`src/rtl/vector_mem_bridge.sv`:
```
// Bridges 128-bit vector loads/stores onto a single-port 32-bit RAM as four beats.
// Busy covers the whole transfer; all outputs are registered.
module vector_mem_bridge #(
    parameter int ADDR_W = 10,
    parameter int WORD_W = 32,
    parameter int BEATS  = 4
) (
    input  logic                clk,
    input  logic                reset,
    input  logic                req_valid,
    input  logic                req_we,
    input  logic [31:0]         req_addr,
    input  logic [127:0]        data_b,
    output logic                busy,
    output logic [127:0]        q_b,
    output logic                q_valid,
    output logic [ADDR_W-1:0]   mem_addr,
    output logic [WORD_W-1:0]   mem_wdata,
    output logic                mem_we,
    input  logic [WORD_W-1:0]   mem_rdata
);

    localparam logic [1:0] IDLE    = 2'd0;
    localparam logic [1:0] WR      = 2'd1;
    localparam logic [1:0] RD      = 2'd2;
    localparam logic [1:0] RD_LAST = 2'd3;
    localparam logic [1:0] LAST_BEAT = 2'(BEATS - 1);

    logic [1:0]        state_q, state_d;
    logic [1:0]        beat_q, beat_d;
    logic              busy_q, busy_d;
    logic [127:0]      q_b_q, q_b_d;
    logic              q_valid_q, q_valid_d;
    logic [ADDR_W-1:0] mem_addr_q, mem_addr_d;
    logic [WORD_W-1:0] mem_wdata_q, mem_wdata_d;
    logic              mem_we_q, mem_we_d;
    logic [127:0]      data_q, data_d;
    logic [95:0]       asm_q, asm_d;

    logic [ADDR_W-1:0] wbase;
    logic [1:0]        beat_nxt;
    logic              unused_addr_bits;

    // Offset bits and bits above the RAM are dropped, so addresses wrap.
    assign wbase            = {req_addr[ADDR_W+1:4], 2'b00};
    assign beat_nxt         = beat_q + 2'd1;
    assign unused_addr_bits = ^{req_addr[31:ADDR_W+2], req_addr[3:0]};

    always_comb begin
        state_d     = state_q;
        beat_d      = beat_q;
        busy_d      = busy_q;
        q_b_d       = q_b_q;
        q_valid_d   = 1'b0;
        mem_addr_d  = mem_addr_q;
        mem_wdata_d = mem_wdata_q;
        mem_we_d    = 1'b0;
        data_d      = data_q;
        asm_d       = asm_q;
        case (state_q)
            IDLE: begin
                if (req_valid) begin
                    data_d     = data_b;
                    beat_d     = 2'd0;
                    busy_d     = 1'b1;
                    mem_addr_d = wbase;
                    if (req_we) begin
                        state_d     = WR;
                        mem_we_d    = 1'b1;
                        mem_wdata_d = data_b[WORD_W-1:0];
                    end else begin
                        state_d = RD;
                    end
                end
            end
            WR: begin
                if (beat_q == LAST_BEAT) begin
                    state_d = IDLE;
                    busy_d  = 1'b0;
                    beat_d  = 2'd0;
                end else begin
                    beat_d      = beat_nxt;
                    mem_we_d    = 1'b1;
                    mem_addr_d  = mem_addr_q + 1'b1;
                    mem_wdata_d = data_q[WORD_W*int'(beat_nxt) +: WORD_W];
                end
            end
            RD: begin
                // Read data trails the address by one cycle, so beat k captures word k-1.
                case (beat_q)
                    2'd1:    asm_d[31:0]  = mem_rdata;
                    2'd2:    asm_d[63:32] = mem_rdata;
                    2'd3:    asm_d[95:64] = mem_rdata;
                    default: ;
                endcase
                if (beat_q == LAST_BEAT) begin
                    state_d = RD_LAST;
                end else begin
                    beat_d     = beat_nxt;
                    mem_addr_d = mem_addr_q + 1'b1;
                end
            end
            default: begin
                q_b_d     = {mem_rdata, asm_q};
                q_valid_d = 1'b1;
                busy_d    = 1'b0;
                beat_d    = 2'd0;
                state_d   = IDLE;
            end
        endcase
    end

    always_ff @(posedge clk) begin
        if (!reset) begin
            state_q     <= IDLE;
            beat_q      <= 2'd0;
            busy_q      <= 1'b0;
            q_b_q       <= '0;
            q_valid_q   <= 1'b0;
            mem_addr_q  <= '0;
            mem_wdata_q <= '0;
            mem_we_q    <= 1'b0;
        end else begin
            state_q     <= state_d;
            beat_q      <= beat_d;
            busy_q      <= busy_d;
            q_b_q       <= q_b_d;
            q_valid_q   <= q_valid_d;
            mem_addr_q  <= mem_addr_d;
            mem_wdata_q <= mem_wdata_d;
            mem_we_q    <= mem_we_d;
        end
    end

    always_ff @(posedge clk) begin
        data_q <= data_d;
        asm_q  <= asm_d;
    end

    assign busy      = busy_q;
    assign q_b       = q_b_q;
    assign q_valid   = q_valid_q;
    assign mem_addr  = mem_addr_q;
    assign mem_wdata = mem_wdata_q;
    assign mem_we    = mem_we_q;

endmodule

```
`config.mk`:
```
export PLATFORM = ihp-sg13g2
export DESIGN_NAME = vector_mem_bridge
export DESIGN_NICKNAME = d
export VERILOG_FILES = /design/src/rtl/vector_mem_bridge.sv
export SDC_FILE = /design/constraint.sdc
export NUM_CORES = 1
export LEC_CHECK = 0
export BUFFER_PORTS_ARGS = -buffer_cell sg13g2_buf_2
export CAP_MARGIN = 40
export CORE_UTILIZATION = 61
export CTS_BUF_LIST = sg13g2_buf_2 sg13g2_buf_4 sg13g2_buf_8
export DETAILED_ROUTE_END_ITERATION = 10
export PLACE_DENSITY = 0.88
export SLEW_MARGIN = 20
export SYNTH_ARGS = -nofsm -noshare
export SYNTH_HDL_FRONTEND = slang
export SYNTH_SLANG_ARGS = --single-unit
```
`constraint.sdc`:
```
create_clock -name clk -period 2.75 [get_ports clk]
set_input_delay 0 -clock clk [delete_from_list [all_inputs] [get_ports clk]]
set_output_delay 0 -clock clk [all_outputs]
set_load 0.01 [all_outputs]
```
# After elaboration in Yosys (flattened, before gate mapping)
# Cells that the tools add are included.
[op_classes]
shift = 1
n_bitwise = 1
n_reduce_logical = 14
mux = 24
n_addsub = 2
eq_ne = 12
[op_table]
columns = ["op", "count"]
rows = [
  ["$shiftx 128x8->32", 1],
  ["$mux 32", 3],
  ["$pmux 32 s2", 1],
  ["$mux 10", 2],
  ["$pmux 10 s2", 1],
  ["$mux 2", 7],
  ["$ne 2x2->1 const B", 7],
  ["$pmux 2 s3", 2],
  ["$add 10x1->10 const B", 1],
  ["$reduce_and 2->1", 5],
  ["$reduce_and 3->1", 3],
  ["$eq 2x2->1 const B", 3],
  ["$mux 1", 6],
  ["$eq 2x1->1 const B", 2],
  ["$reduce_and 4->1", 1],
  ["$reduce_bool 2->1", 2],
  ["$pmux 1 s3", 1],
  ["$reduce_or 3->1", 1],
  ["$add 2x1->2 const B", 1],
  ["$logic_not 2->1", 1],
  ["$pmux 1 s2", 1],
  ["$reduce_or 2->1", 1],
  ["$not 1->1", 1],
]
[word_totals]
elab_cells = 66
register_bits = 401

# Logic depth before layout (Yosys ltp)
# Gate-level depths: netlist of run 1.
[logic_depth]
ltp_word = 4
mapped_depth = 8

# Least setup slack after synthesis of run 1
# Ideal clock, no wire load.
[synth_path]
kind = "register to register"
start = "reg state_q[1]"
end = "reg asm_q[10]"
t_arrival_ns = 0.927
path_stages_with_launch = 7
t_required_ns = 2.628
path_buffers = 3
synth_period_minus_slack_ns = 1.049
setup_slack_ns = 1.701
path_cell_list = "dfrbpq_1 buf_8 buf_8 nand2b_2 nor3_2 buf_8 mux2_1"
[synth_between]
elab_chain_len = 2
[synth_rtl]
columns = ["element", "line_no", "rtl"]
rows = [
  ["start: declaration", "29", "logic [1:0] state_q, state_d;"],
  ["start signal: assignment", "124", "state_q <= state_d;"],
  ["$eq 2x2->1", "60", "case (state_q)"],
  ["$reduce_and 2->1 (no line)", "-", ""],
  ["end signal: assignment", "137", "asm_q <= asm_d;"],
  ["end: declaration", "38", "logic [95:0] asm_q, asm_d;"],
]
# Every way passes these cells.
# A chain may end at the register's enable or synchronous reset.

# Final worst setup path of run 1
[layout_path]
start = "reg state_q[1]"
end = "reg q_b_q[121] (netlist: q_b[121])"
[layout_between]
elab_chain_len = 2
[layout_rtl]
columns = ["element", "line_no", "rtl"]
rows = [
  ["$eq 2x2->1, or another cell as far along", "60", ""],
  ["$reduce_or 3->1 (no line) *", "-", ""],
  ["end signal: assignment", "127", "q_b_q <= q_b_d;"],
  ["end: declaration", "32", "logic [127:0] q_b_q, q_b_d;"],
]
# Every way passes the cells marked *; elsewhere a longest branch is shown, timed or not.

==> flow_metrics.py, run 1 <==
metrics = {
    "global_routing": {
        "grt_pass1_wl_um": 122100,
        "grt_pass1_vias": 15180,
        "antenna_found_initial": 0,
        "grt.total_usage_pct": 15.28,
        "grt_overflow": 0,
        "grt_max_degree": 9,
    },
    "routing": {
        "drtIter0Drc": 1250,
        "routed_wl_um": 83020,
        "viasPerCell": 6.197,
        "dr.pass1.iters": 5,
        "vias": 15190,
        "drc": 0,
        "ant_nets": 0,
        "wl_per_cell_um": 33.86,
    },
    "final_layout": {
        "mostFrequentLayoutCells": "401 x dfrbpq_1, 401 x tiehi, 349 x buf_2",
        "fin_area_mm2": 0.04226,
        "area_delta_synth_final_pct": 32.20,
        "multi_input_area_mm2": 0.01074,
        "drive_above_1_share_pct": 17.33,
        "fillers": 1553,
        "antenna_cells": 0,
        "final_nets": 2643,
        "ff_latch_area_mm2": 0.01964,
        "finish.utilization_pct": 81.55,
    },
    "synthesis": {
        "synth-seq-cells": 401,
        "synth_flop_cell": "dfrbpq_1",
        "seq_area_frac_synth_pct": 61.46,
        "synth_area_leader_cell": "dfrbpq_1",
        "synth_cells": 1427,
        "synth.top_cells.by_area": "dfrbpq_1 61%, mux2_1 13%, nand2_1 4.0%, a21oi_1 3.8%, mux4_1 3.8%",
        "avgSynthCellArea_um2": 22.40,
        "syn_area_mm2": 0.03197,
        "synth_warnings": 1,
        "synth_top_area_share_pct": 61.46,
        "ys_types": 34,
    },
    "clocking": {
        "numCtsBuffers": 60,
        "cts_max_level": 3,
        "cts_tree": "built",
        "cts-root-buf": "buf_8",
        "postCtsSetupBuffers": 0,
        "clock_sinks": 401,
        "cts.clk_slew.worst_paths_ns": 0.04,
        "clk_path_buf_depth": 3,
        "clk_latency_ns": 0.30,
    },
    "timing": {
        "drv_fanout": 0,
        "finalHoldViolCount": 0,
        "fin_tns_setup_ns": 0,
        "tightestPinTransition_ns": 0.4223,
        "period_needed_ns": 2.112,
        "setup_ws_ns": 0.6378,
        "finalSetupViolCount": 0,
        "fmax_mhz": 473.4,
        "fin_skew_ns": 0.01229,
        "drv_slew": 0,
        "rsz0062_at_grt": "false",
        "slew_headroom_pct": 83.16,
        "post-route-period-util_pct": 76.81,
    },
    "setup_path": {
        "reg2reg_to": "q_b[121]",
        "cp.depth": 9,
        "worstPathCellList": "buf_1, buf_1, buf_1, buf_1, buf_1, buf_1, buf_1, nand3_1, a21oi_1",
        "reg2reg_from": "state_q[1]",
        "required_ns": 2.91,
        "max_stage_delay_ns": 0.24,
        "critical-path-top-delay-family": "buffers and inverters",
        "worstPathMaxFanout": 8,
        "arrival_ns": 2.27,
        "start_kind": "flip-flop",
        "end_kind": "flip-flop",
        "critPathCapture": "q_b[121]",
        "path_class": "reg -> reg",
        "path_buf_inv": 7,
        "startpoint": "state_q[1]",
        "r2r_cells": 9,
        "crit_path_top_delay_cell": "dfrbpq_1",
        "cpMostUsedCell": "buf_1",
        "r2r_setup_slack_ns": 0.64,
    },
    "place": {
        "gp_congestion": 0.6016,
        "place_ws_ns": 0.7310,
        "dp_hpwl_um": 52550,
        "port_buffers": 344,
        "place_area_mm2": 0.03793,
    },
    "die": {
        "die_x_um": 263.9,
        "die_y_um": 263.9,
        "ios": 369,
        "num_tap_cells": 0,
        "core_mm2": 0.05182,
        "initial_core_util_pct": 61.69,
        "num_rows": 60,
        "die_area_mm2": 0.06965,
    },
    "outcome": {
        "status": "finished, final reports clean",
    },
    "hold_path": {
        "hp-class": "in -> reg",
    },
    "power_and_ir_drop": {
        "power_per_cell_area_mw_per_mm2": 333.2,
        "power_mw": 14.08,
        "leakagePower_nw": 975.1,
        "irDropWorstVdd_mv": 8.286,
    },
    "flow_run": {
        "cap_violations": 0,
    },
}
[registers in the layout (all words and copies together) (netlist names)]
register,flops
beat_q,2
busy,1
q_b,128
mem_wdata,32
mem_addr,10
state_q,2
asm_q,96
data_q,128
mem_we,1
q_valid,1
[routing by layer]
| metal | track usage [%] | vias to the layer above | wire, um |
|---|---|---|---|
| Metal5 | 0 | - | 73 |
| Metal4 | 1.876 | 17 | 6405 |
| Metal3 | 20.98 | 846 | 32580 |
| Metal2 | 40.46 | 7249 | 43960 |
| Metal1 | - | 7082 | - |
[metrics by stage]
stage / std cells / hold WS [ns]
after CTS: 2452 / 0.03251
final: 2452 / 0.06275
after global placement: 2215 / 0.1882
after floorplan: 1827 / 0.1093
after global routing: 2452 / 0.06271
after detailed placement: 2215 / 0.1895
[cell usage after synthesis (7+ instances only)]
| cell | n |
|---|---|
| dfrbpq_1 | 401 |
| mux2_1 | 224 |
| nand2_1 | 175 |
| a21oi_1 | 135 |
| nand3_1 | 132 |
| buf_1 | 76 |
| inv_1 | 43 |
| a221oi_1 | 41 |
| a22oi_1 | 37 |
| mux4_1 | 32 |
| buf_2 | 23 |
| o21ai_1 | 21 |
| buf_4 | 19 |
| buf_8 | 13 |
| nor2_1 | 7 |
[how the worst min path moves through the flow]
| stage | startpoint | end | slack, ns | cells after the start |
|---|---|---|---|---|
| floorplan | mem_rdata[30] | q_b[126] | 0.11 | 2 |
| global placement | data_b[68] | data_q[68] | 0.19 | 2 |
| global route | req_addr[11] | mem_addr[9] | 0.06 | 5 |
| CTS | req_addr[11] | mem_addr[9] | 0.03 | 5 |
| detailed placement | data_b[68] | data_q[68] | 0.19 | 2 |
| finish | req_addr[11] | mem_addr[9] | 0.06 | 5 |
[power breakdown]
| part | internal (mW) | total, mW | switching (mW) |
|---|---|---|---|
| logic | 0.839 | 1.60 | 0.757 |
| clock network | 1.75 | 3.26 | 1.51 |
| registers | 8.85 | 9.22 | 0.368 |
[repair_timing]
| item | CTS | global route |
|---|---|---|
| hold buffers | 170 | 0 |
| resized for setup | 0 | 0 |
| endpoints found under the hold margin | 296 | 0 |
[tightest hold or removal path, stage by stage]
cell,delay (ns)
buf_2,0.06
inv_1,0.03
a22oi_1,0.05
o21ai_1,0.10
a221oi_1,0.08
[area by class of cell]
class,instances,share of cell area [%]
timing repair buffer,689,16.98
multi-input combinational,851,25.41
inverter,43,0.5539
sequential,401,46.49
tie,401,6.887
clock inverter,2,0.05582
clock buffer,65,3.628
[cell families (layout without fill, tap and decap cells)]
logic type	Yosys count	in the layout	share of synthesized area, %
buf+inv	174	799	4.933
simple gates	356	356	9.315
other cells	1	401	0.02271
compound gates	239	239	7.744
flops	401	401	61.46
mux	256	256	16.53
(Power assumes the default switching activity.)
==> inputs of run 2 (changes only) <==
--- a/config.mk
+++ b/config.mk
@@ -7,10 +7,10 @@
 export LEC_CHECK = 0
 export BUFFER_PORTS_ARGS = -buffer_cell sg13g2_buf_2
 export CAP_MARGIN = 40
-export CORE_UTILIZATION = 61
+export CORE_UTILIZATION = 51
 export CTS_BUF_LIST = sg13g2_buf_2 sg13g2_buf_4 sg13g2_buf_8
 export DETAILED_ROUTE_END_ITERATION = 10
-export PLACE_DENSITY = 0.88
+export PLACE_DENSITY = 0.78
 export SLEW_MARGIN = 20
 export SYNTH_ARGS = -nofsm -noshare
 export SYNTH_HDL_FRONTEND = slang
==> constraint.sdc (replaced) <==
create_clock -name clk -period 1.9 [get_ports clk]
set_input_delay 0 -clock clk [delete_from_list [all_inputs] [get_ports clk]]
set_output_delay 0 -clock clk [all_outputs]
set_load 0.01 [all_outputs]
==> run 2 against run 1 <==
Final area up 0.61%. Routed wire length fell by 8.5%. Register-to-register slack got worse by 0.40 ns. Global-route usage is 3.3 points lower. Total power is 43% higher. Final cell count rose by 0.65%. Combinational power grew 41%. Clock-buffer cell count is the same. Sequential share of layout area decreased by 0.28 points. Clock skew is 0.0031 ns lower. Critical path depth down 1. Non-clock buffer count grew 16. Critical path type unchanged. Critical endpoint is now mem_wdata[24].
==> flow_metrics.py, run 2 (synthesis gave the netlist of run 1 again) <==
metrics = {
    "outcome": {
        "status": "finished, final reports clean",
    },
    "timing": {
        "post-route-period-util_pct": 87.47,
        "drv_fanout": 0,
        "drv_slew": 0,
        "fin_tns_setup_ns": 0,
        "period_needed_ns": 1.662,
        "finalHoldViolCount": 0,
        "fmax_mhz": 601.7,
        "whs_ns": 0.03110,
        "slew_headroom_pct": 78.05,
        "finalSetupViolCount": 0,
        "fin_skew_ns": 0.009153,
        "rsz0062_at_grt": "false",
        "tightestPinTransition_ns": 0.5505,
    },
    "die": {
        "ios": 369,
        "die_area_mm2": 0.08143,
        "num_tap_cells": 0,
        "die_x_um": 285.4,
        "initial_core_util_pct": 52.02,
        "core_mm2": 0.06144,
        "num_rows": 65,
        "die_y_um": 285.4,
    },
    "hold_path": {
        "hp-class": "in -> reg",
        "hold_start": "req_addr[11]",
        "min_to": "mem_addr[9]",
        "holdPathStages": 5,
    },
    "routing": {
        "wl_per_cell_um": 30.78,
        "ant_nets": 0,
        "drtIter0Drc": 872,
        "viasPerCell": 5.774,
        "drc": 0,
        "dr.pass1.iters": 5,
        "routed_wl_um": 75970,
        "vias": 14250,
    },
    "global_routing": {
        "grt_max_degree": 9,
        "grt_overflow": 0,
        "grt.total_usage_pct": 11.95,
        "grt_pass1_wl_um": 113600,
        "antenna_found_initial": 0,
        "grt_pass1_vias": 14840,
    },
    "setup_path": {
        "r2r_cells": 8,
        "path_buf_inv": 4,
        "end_kind": "flip-flop",
        "path_class": "reg -> reg",
        "required_ns": 2.04,
        "worstPathMaxFanout": 8,
        "reg2reg_to": "mem_wdata[24]",
        "max_stage_delay_ns": 0.29,
        "crit_path_top_delay_cell": "dfrbpq_1",
        "cp.depth": 8,
        "r2r_setup_slack_ns": 0.24,
        "start_kind": "flip-flop",
        "cpMostUsedCell": "buf_1",
        "worstPathCellList": "nor2_2, nand3_1, buf_1, buf_1, buf_1, buf_1, a22oi_1, a221oi_1",
        "arrival_ns": 1.80,
        "reg2reg_from": "state_q[0]",
        "critical-path-top-delay-family": "buffers and inverters",
    },
    "clocking": {
        "numCtsBuffers": 60,
        "cts-root-buf": "buf_8",
        "clk_path_buf_depth": 3,
        "cts.clk_slew.worst_paths_ns": 0.04,
        "clock_sinks": 401,
        "holdBufCountCts": 170,
        "cts_tree": "built",
        "postCtsSetupBuffers": 0,
        "cts_max_level": 3,
        "clk_latency_ns": 0.30,
        "cts-resized-gates": 0,
    },
    "power_and_ir_drop": {
        "leakagePower_nw": 1511,
        "power_per_cell_area_mw_per_mm2": 474.8,
        "power_mw": 20.19,
        "irDropWorstVdd_mv": 6.901,
    },
    "place": {
        "port_buffers": 344,
        "dp_hpwl_um": 53010,
        "gp_congestion": 0.5719,
    },
    "final_layout": {
        "final_nets": 2659,
        "fillers": 2584,
        "drive_above_1_share_pct": 18.11,
        "antenna_cells": 0,
        "mostFrequentLayoutCells": "401 x dfrbpq_1, 401 x tiehi, 360 x buf_2",
        "area_delta_synth_final_pct": 33.01,
    },
    "flow_run": {
        "cap_violations": 0,
    },
}
-- run 2: worst max path at each step --
stage,slack [ns],end,startpoint
3_5_place_dp,0.34,mem_addr[4],state_q[1]
6_report,0.24,mem_wdata[24],state_q[0]
4_1_cts,0.31,mem_wdata[24],state_q[0]
5_1_grt,0.16,mem_wdata[11],state_q[0]
3_3_place_gp,0.36,data_q[49],state_q[1]
2_1_floorplan,0.85,asm_q[10],state_q[1]
-- run 2: final cells by class --
type	count	area, um2	area share (%)
inverters	43	234.1	0.5505
multi-input cells	851	10740	25.25
flip-flops and latches	401	19640	46.20
repair buffers	705	7439	17.50
tie cells	401	2910	6.845
clock inverters	2	18.14	0.04267
clock buffers	65	1533	3.606
-- run 2: routing by layer --
metal   global-route usage, %  routed length [um]
Metal3                  18.10               32410
Metal5                      0                   0
Metal2                  30.45               40490
Metal4                 0.5209                3066
-- run 2: per-stage QoR --
step                      setup WS, ns  cell area (um2)  util (%)  cells
after detailed placement        0.3352            38190     62.15   2231
after global placement          0.3595            38190     62.15   2231
after CTS                       0.3068            42520     69.20   2468
after global routing            0.1564            42520     69.20   2468
after floorplan                 0.8512            34870         -   1827
final                           0.2380            42520     69.20   2468
-- run 2: power breakdown --
group | switching (mW) | total, mW | internal [mW]
Combinational | 1.03 | 2.26 | 1.23
Clock | 2.10 | 4.63 | 2.52
Sequential | 0.482 | 13.3 | 12.8
Total | 3.61 | 20.2 | 16.6
-- run 2: tightest hold or removal path, delay by kind of cell --
family          cells  cell delay (ns)
compound gates      3             0.20
buf+inv             2             0.09
==> inputs of run 3 (changes only) <==
--- a/config.mk
+++ b/config.mk
@@ -5,12 +5,13 @@
 export SDC_FILE = /design/constraint.sdc
 export NUM_CORES = 1
 export LEC_CHECK = 0
-export BUFFER_PORTS_ARGS = -buffer_cell sg13g2_buf_2
+export BUFFER_PORTS_ARGS = -buffer_cell sg13g2_buf_4
 export CAP_MARGIN = 40
-export CORE_UTILIZATION = 51
+export CORE_UTILIZATION = 56
 export CTS_BUF_LIST = sg13g2_buf_2 sg13g2_buf_4 sg13g2_buf_8
 export DETAILED_ROUTE_END_ITERATION = 10
-export PLACE_DENSITY = 0.78
+export MAX_ROUTING_LAYER = Metal4
+export PLACE_DENSITY = 0.81
 export SLEW_MARGIN = 20
 export SYNTH_ARGS = -nofsm -noshare
 export SYNTH_HDL_FRONTEND = slang
==> constraint.sdc (replaced) <==
create_clock -name clk -period 1.7 [get_ports clk]
set_input_delay 0 -clock clk [delete_from_list [all_inputs] [get_ports clk]]
set_output_delay 0 -clock clk [all_outputs]
set_load 0.01 [all_outputs]
==> run 3 against run 2 <==
Register-to-register slack got worse by 0.10 ns. Sequential power increased by 12%. Routed wire length decreased by 0.60%. Global-route usage increased by 5.9 points. Sequential share of layout area decreased by 2.0 points. Total power increased by 13%. First-iteration DRC count increased by 7.5%. Die area decreased by 7.9%. Clock-buffer cell count unchanged. Maximum frequency increased by 6.1%. Core utilization increased by 10 points. Critical endpoint is now mem_wdata[14].
==> flow_metrics.py, run 3 (synthesis gave the netlist of run 1 again) <==
metrics = {
    "clocking": {
        "cts_tree": "built",
        "clk_latency_ns": 0.30,
        "clk_path_buf_depth": 3,
        "cts-resized-gates": 0,
        "cts-root-buf": "buf_8",
        "cts_max_level": 3,
        "cts.clk_slew.worst_paths_ns": 0.04,
        "numCtsBuffers": 60,
        "clock_sinks": 401,
    },
    "timing": {
        "whs_ns": 0.09491,
        "setup_ws_ns": 0.1341,
        "finalHoldViolCount": 0,
        "rsz0062_at_grt": "false",
        "period_needed_ns": 1.566,
        "fmax_mhz": 638.6,
        "post-route-period-util_pct": 92.11,
        "drv_fanout": 0,
        "finalSetupViolCount": 0,
        "tightestPinTransition_ns": 0.4043,
        "fin_tns_setup_ns": 0,
        "fin_skew_ns": 0.01207,
        "drv_slew": 0,
        "slew_headroom_pct": 83.87,
    },
    "routing": {
        "routed_wl_um": 75520,
        "dr.pass1.iters": 5,
        "vias": 14150,
        "wl_per_cell_um": 30.50,
        "ant_nets": 0,
        "drtIter0Drc": 937,
        "viasPerCell": 5.715,
        "drc": 0,
    },
    "place": {
        "dp_hpwl_um": 52950,
        "place_area_mm2": 0.04011,
        "gp_congestion": 0.7384,
        "place_ws_ns": 0.1990,
        "dp.cells": 2238,
        "port_buffers": 344,
    },
    "die": {
        "initial_core_util_pct": 57.18,
        "num_tap_cells": 0,
        "ios": 369,
        "num_rows": 62,
        "die_area_mm2": 0.07503,
        "die_x_um": 273.9,
        "core_mm2": 0.05591,
        "die_y_um": 273.9,
    },
    "setup_path": {
        "end_kind": "flip-flop",
        "worstPathCellList": "nor2b_2, nand2_2, and2_1, buf_1, a221oi_1",
        "path_class": "reg -> reg",
        "path_buf_inv": 1,
        "arrival_ns": 1.69,
        "startpoint": "state_q[0]",
        "worstPathMaxFanout": 8,
        "r2r_setup_slack_ns": 0.13,
        "reg2reg_from": "state_q[0]",
        "r2r_cells": 5,
        "max_stage_delay_ns": 0.28,
        "critPathCapture": "mem_wdata[14]",
        "cp.depth": 5,
        "crit_path_top_delay_cell": "nor2b_2",
        "required_ns": 1.82,
        "start_kind": "flip-flop",
        "reg2reg_to": "mem_wdata[14]",
        "critical-path-top-delay-family": "simple AND/OR/NAND/NOR gates",
    },
    "final_layout": {
        "mostFrequentLayoutCells": "401 x dfrbpq_1, 401 x tiehi, 347 x buf_4",
        "area_delta_synth_final_pct": 39.10,
        "drive_above_1_share_pct": 17.85,
        "fillers": 1884,
        "antenna_cells": 0,
        "multi_input_area_mm2": 0.01074,
        "ff_latch_area_mm2": 0.01964,
        "finish.utilization_pct": 79.53,
        "final_cells": 2476,
        "fin_area_mm2": 0.04446,
        "final_nets": 2667,
    },
    "power_and_ir_drop": {
        "p_comb_share_pct": 11.9,
        "clockPowerShare_pct": 22.7,
        "power_per_cell_area_mw_per_mm2": 511.0,
        "switching_share_pct": 17.77,
        "pwr-share-seq_pct": 65.4,
        "p_switching_mw": 4.038,
        "power_mw": 22.72,
        "leakagePower_nw": 1122,
        "irDropWorstVdd_mv": 10.49,
        "internal-power_mw": 18.68,
    },
    "outcome": {
        "status": "finished, final reports clean",
    },
    "global_routing": {
        "grt_max_degree": 9,
        "grt.total_usage_pct": 17.85,
        "grt_pass1_vias": 14920,
        "grt_pass1_wl_um": 114400,
        "grt_overflow": 0,
        "antenna_found_initial": 0,
    },
    "hold_path": {
        "hp-class": "in -> reg",
    },
    "flow_run": {
        "cap_violations": 0,
    },
}
## run 3: cell types whose count changed in the layout (fill, tap and decap cells not counted)
cell / previous run / this run
buf_8: 71 / 72
inv_4: 1 / 0
inv_8: 0 / 1
buf_2: 360 / 12
buf_1: 165 / 176
inv_2: 1 / 0
dlygate4sd3_1: 170 / 171
inv_1: 43 / 44
buf_4: 4 / 347
## run 3: power by group through the flow
| stage | sequential [mW] | clock, mW | combinational, mW |
|---|---|---|---|
| 5_1_grt | 14.9 | 5.49 | 2.89 |
| 2_1_floorplan | 14.7 | 0 | 1.55 |
| 3_5_place_dp | 14.9 | 0 | 2.30 |
| 3_3_place_gp | 14.9 | 0 | 2.24 |
| 4_1_cts | 14.8 | 5.13 | 2.57 |
| 6_report | 14.9 | 5.16 | 2.70 |
## run 3: how the worst min path moves through the flow
stage	from	slack, ns	cells after the start	endpoint
3_5_place_dp	reset	0.19	3	mem_addr[7]
3_3_place_gp	reset	0.19	3	mem_addr[7]
6_report	req_addr[11]	0.09	5	mem_addr[9]
2_1_floorplan	mem_rdata[30]	0.11	2	q_b[126]
4_1_cts	req_addr[11]	0.07	5	mem_addr[9]
5_1_grt	req_addr[11]	0.07	5	mem_addr[9]
## run 3: worst reg2reg max path: cells and delay by family, from the launching register on
| kind | cells | stage delay [ns] |
|---|---|---|
| AOI/OAI and AO/OA | 1 | 0.28 |
| DFF | 1 | 0.26 |
| and+or+nand+nor | 3 | 0.65 |
| buffers and inverters | 1 | 0.19 |
## run 3: final cells by class
type	instances	share of cell area, %
clock buffer	65	3.448
clock inverter	2	0.05305
inverter	43	0.5264
multi-input combinational	851	24.15
sequential	401	44.18
tie	401	6.545
timing repair buffer	713	21.10
## run 3: metal layers
metal   track usage (%)  routed length [um]
Metal4           0.6464                3362
Metal3            19.34               32030
Metal2            33.16               40130
Metal5                -                   0
## run 3: timing repair
item | in CTS | in global routing
hold buffers | 171 | 0
setup buffers | 0 | 0
hold endpoints to repair | 301 | 0
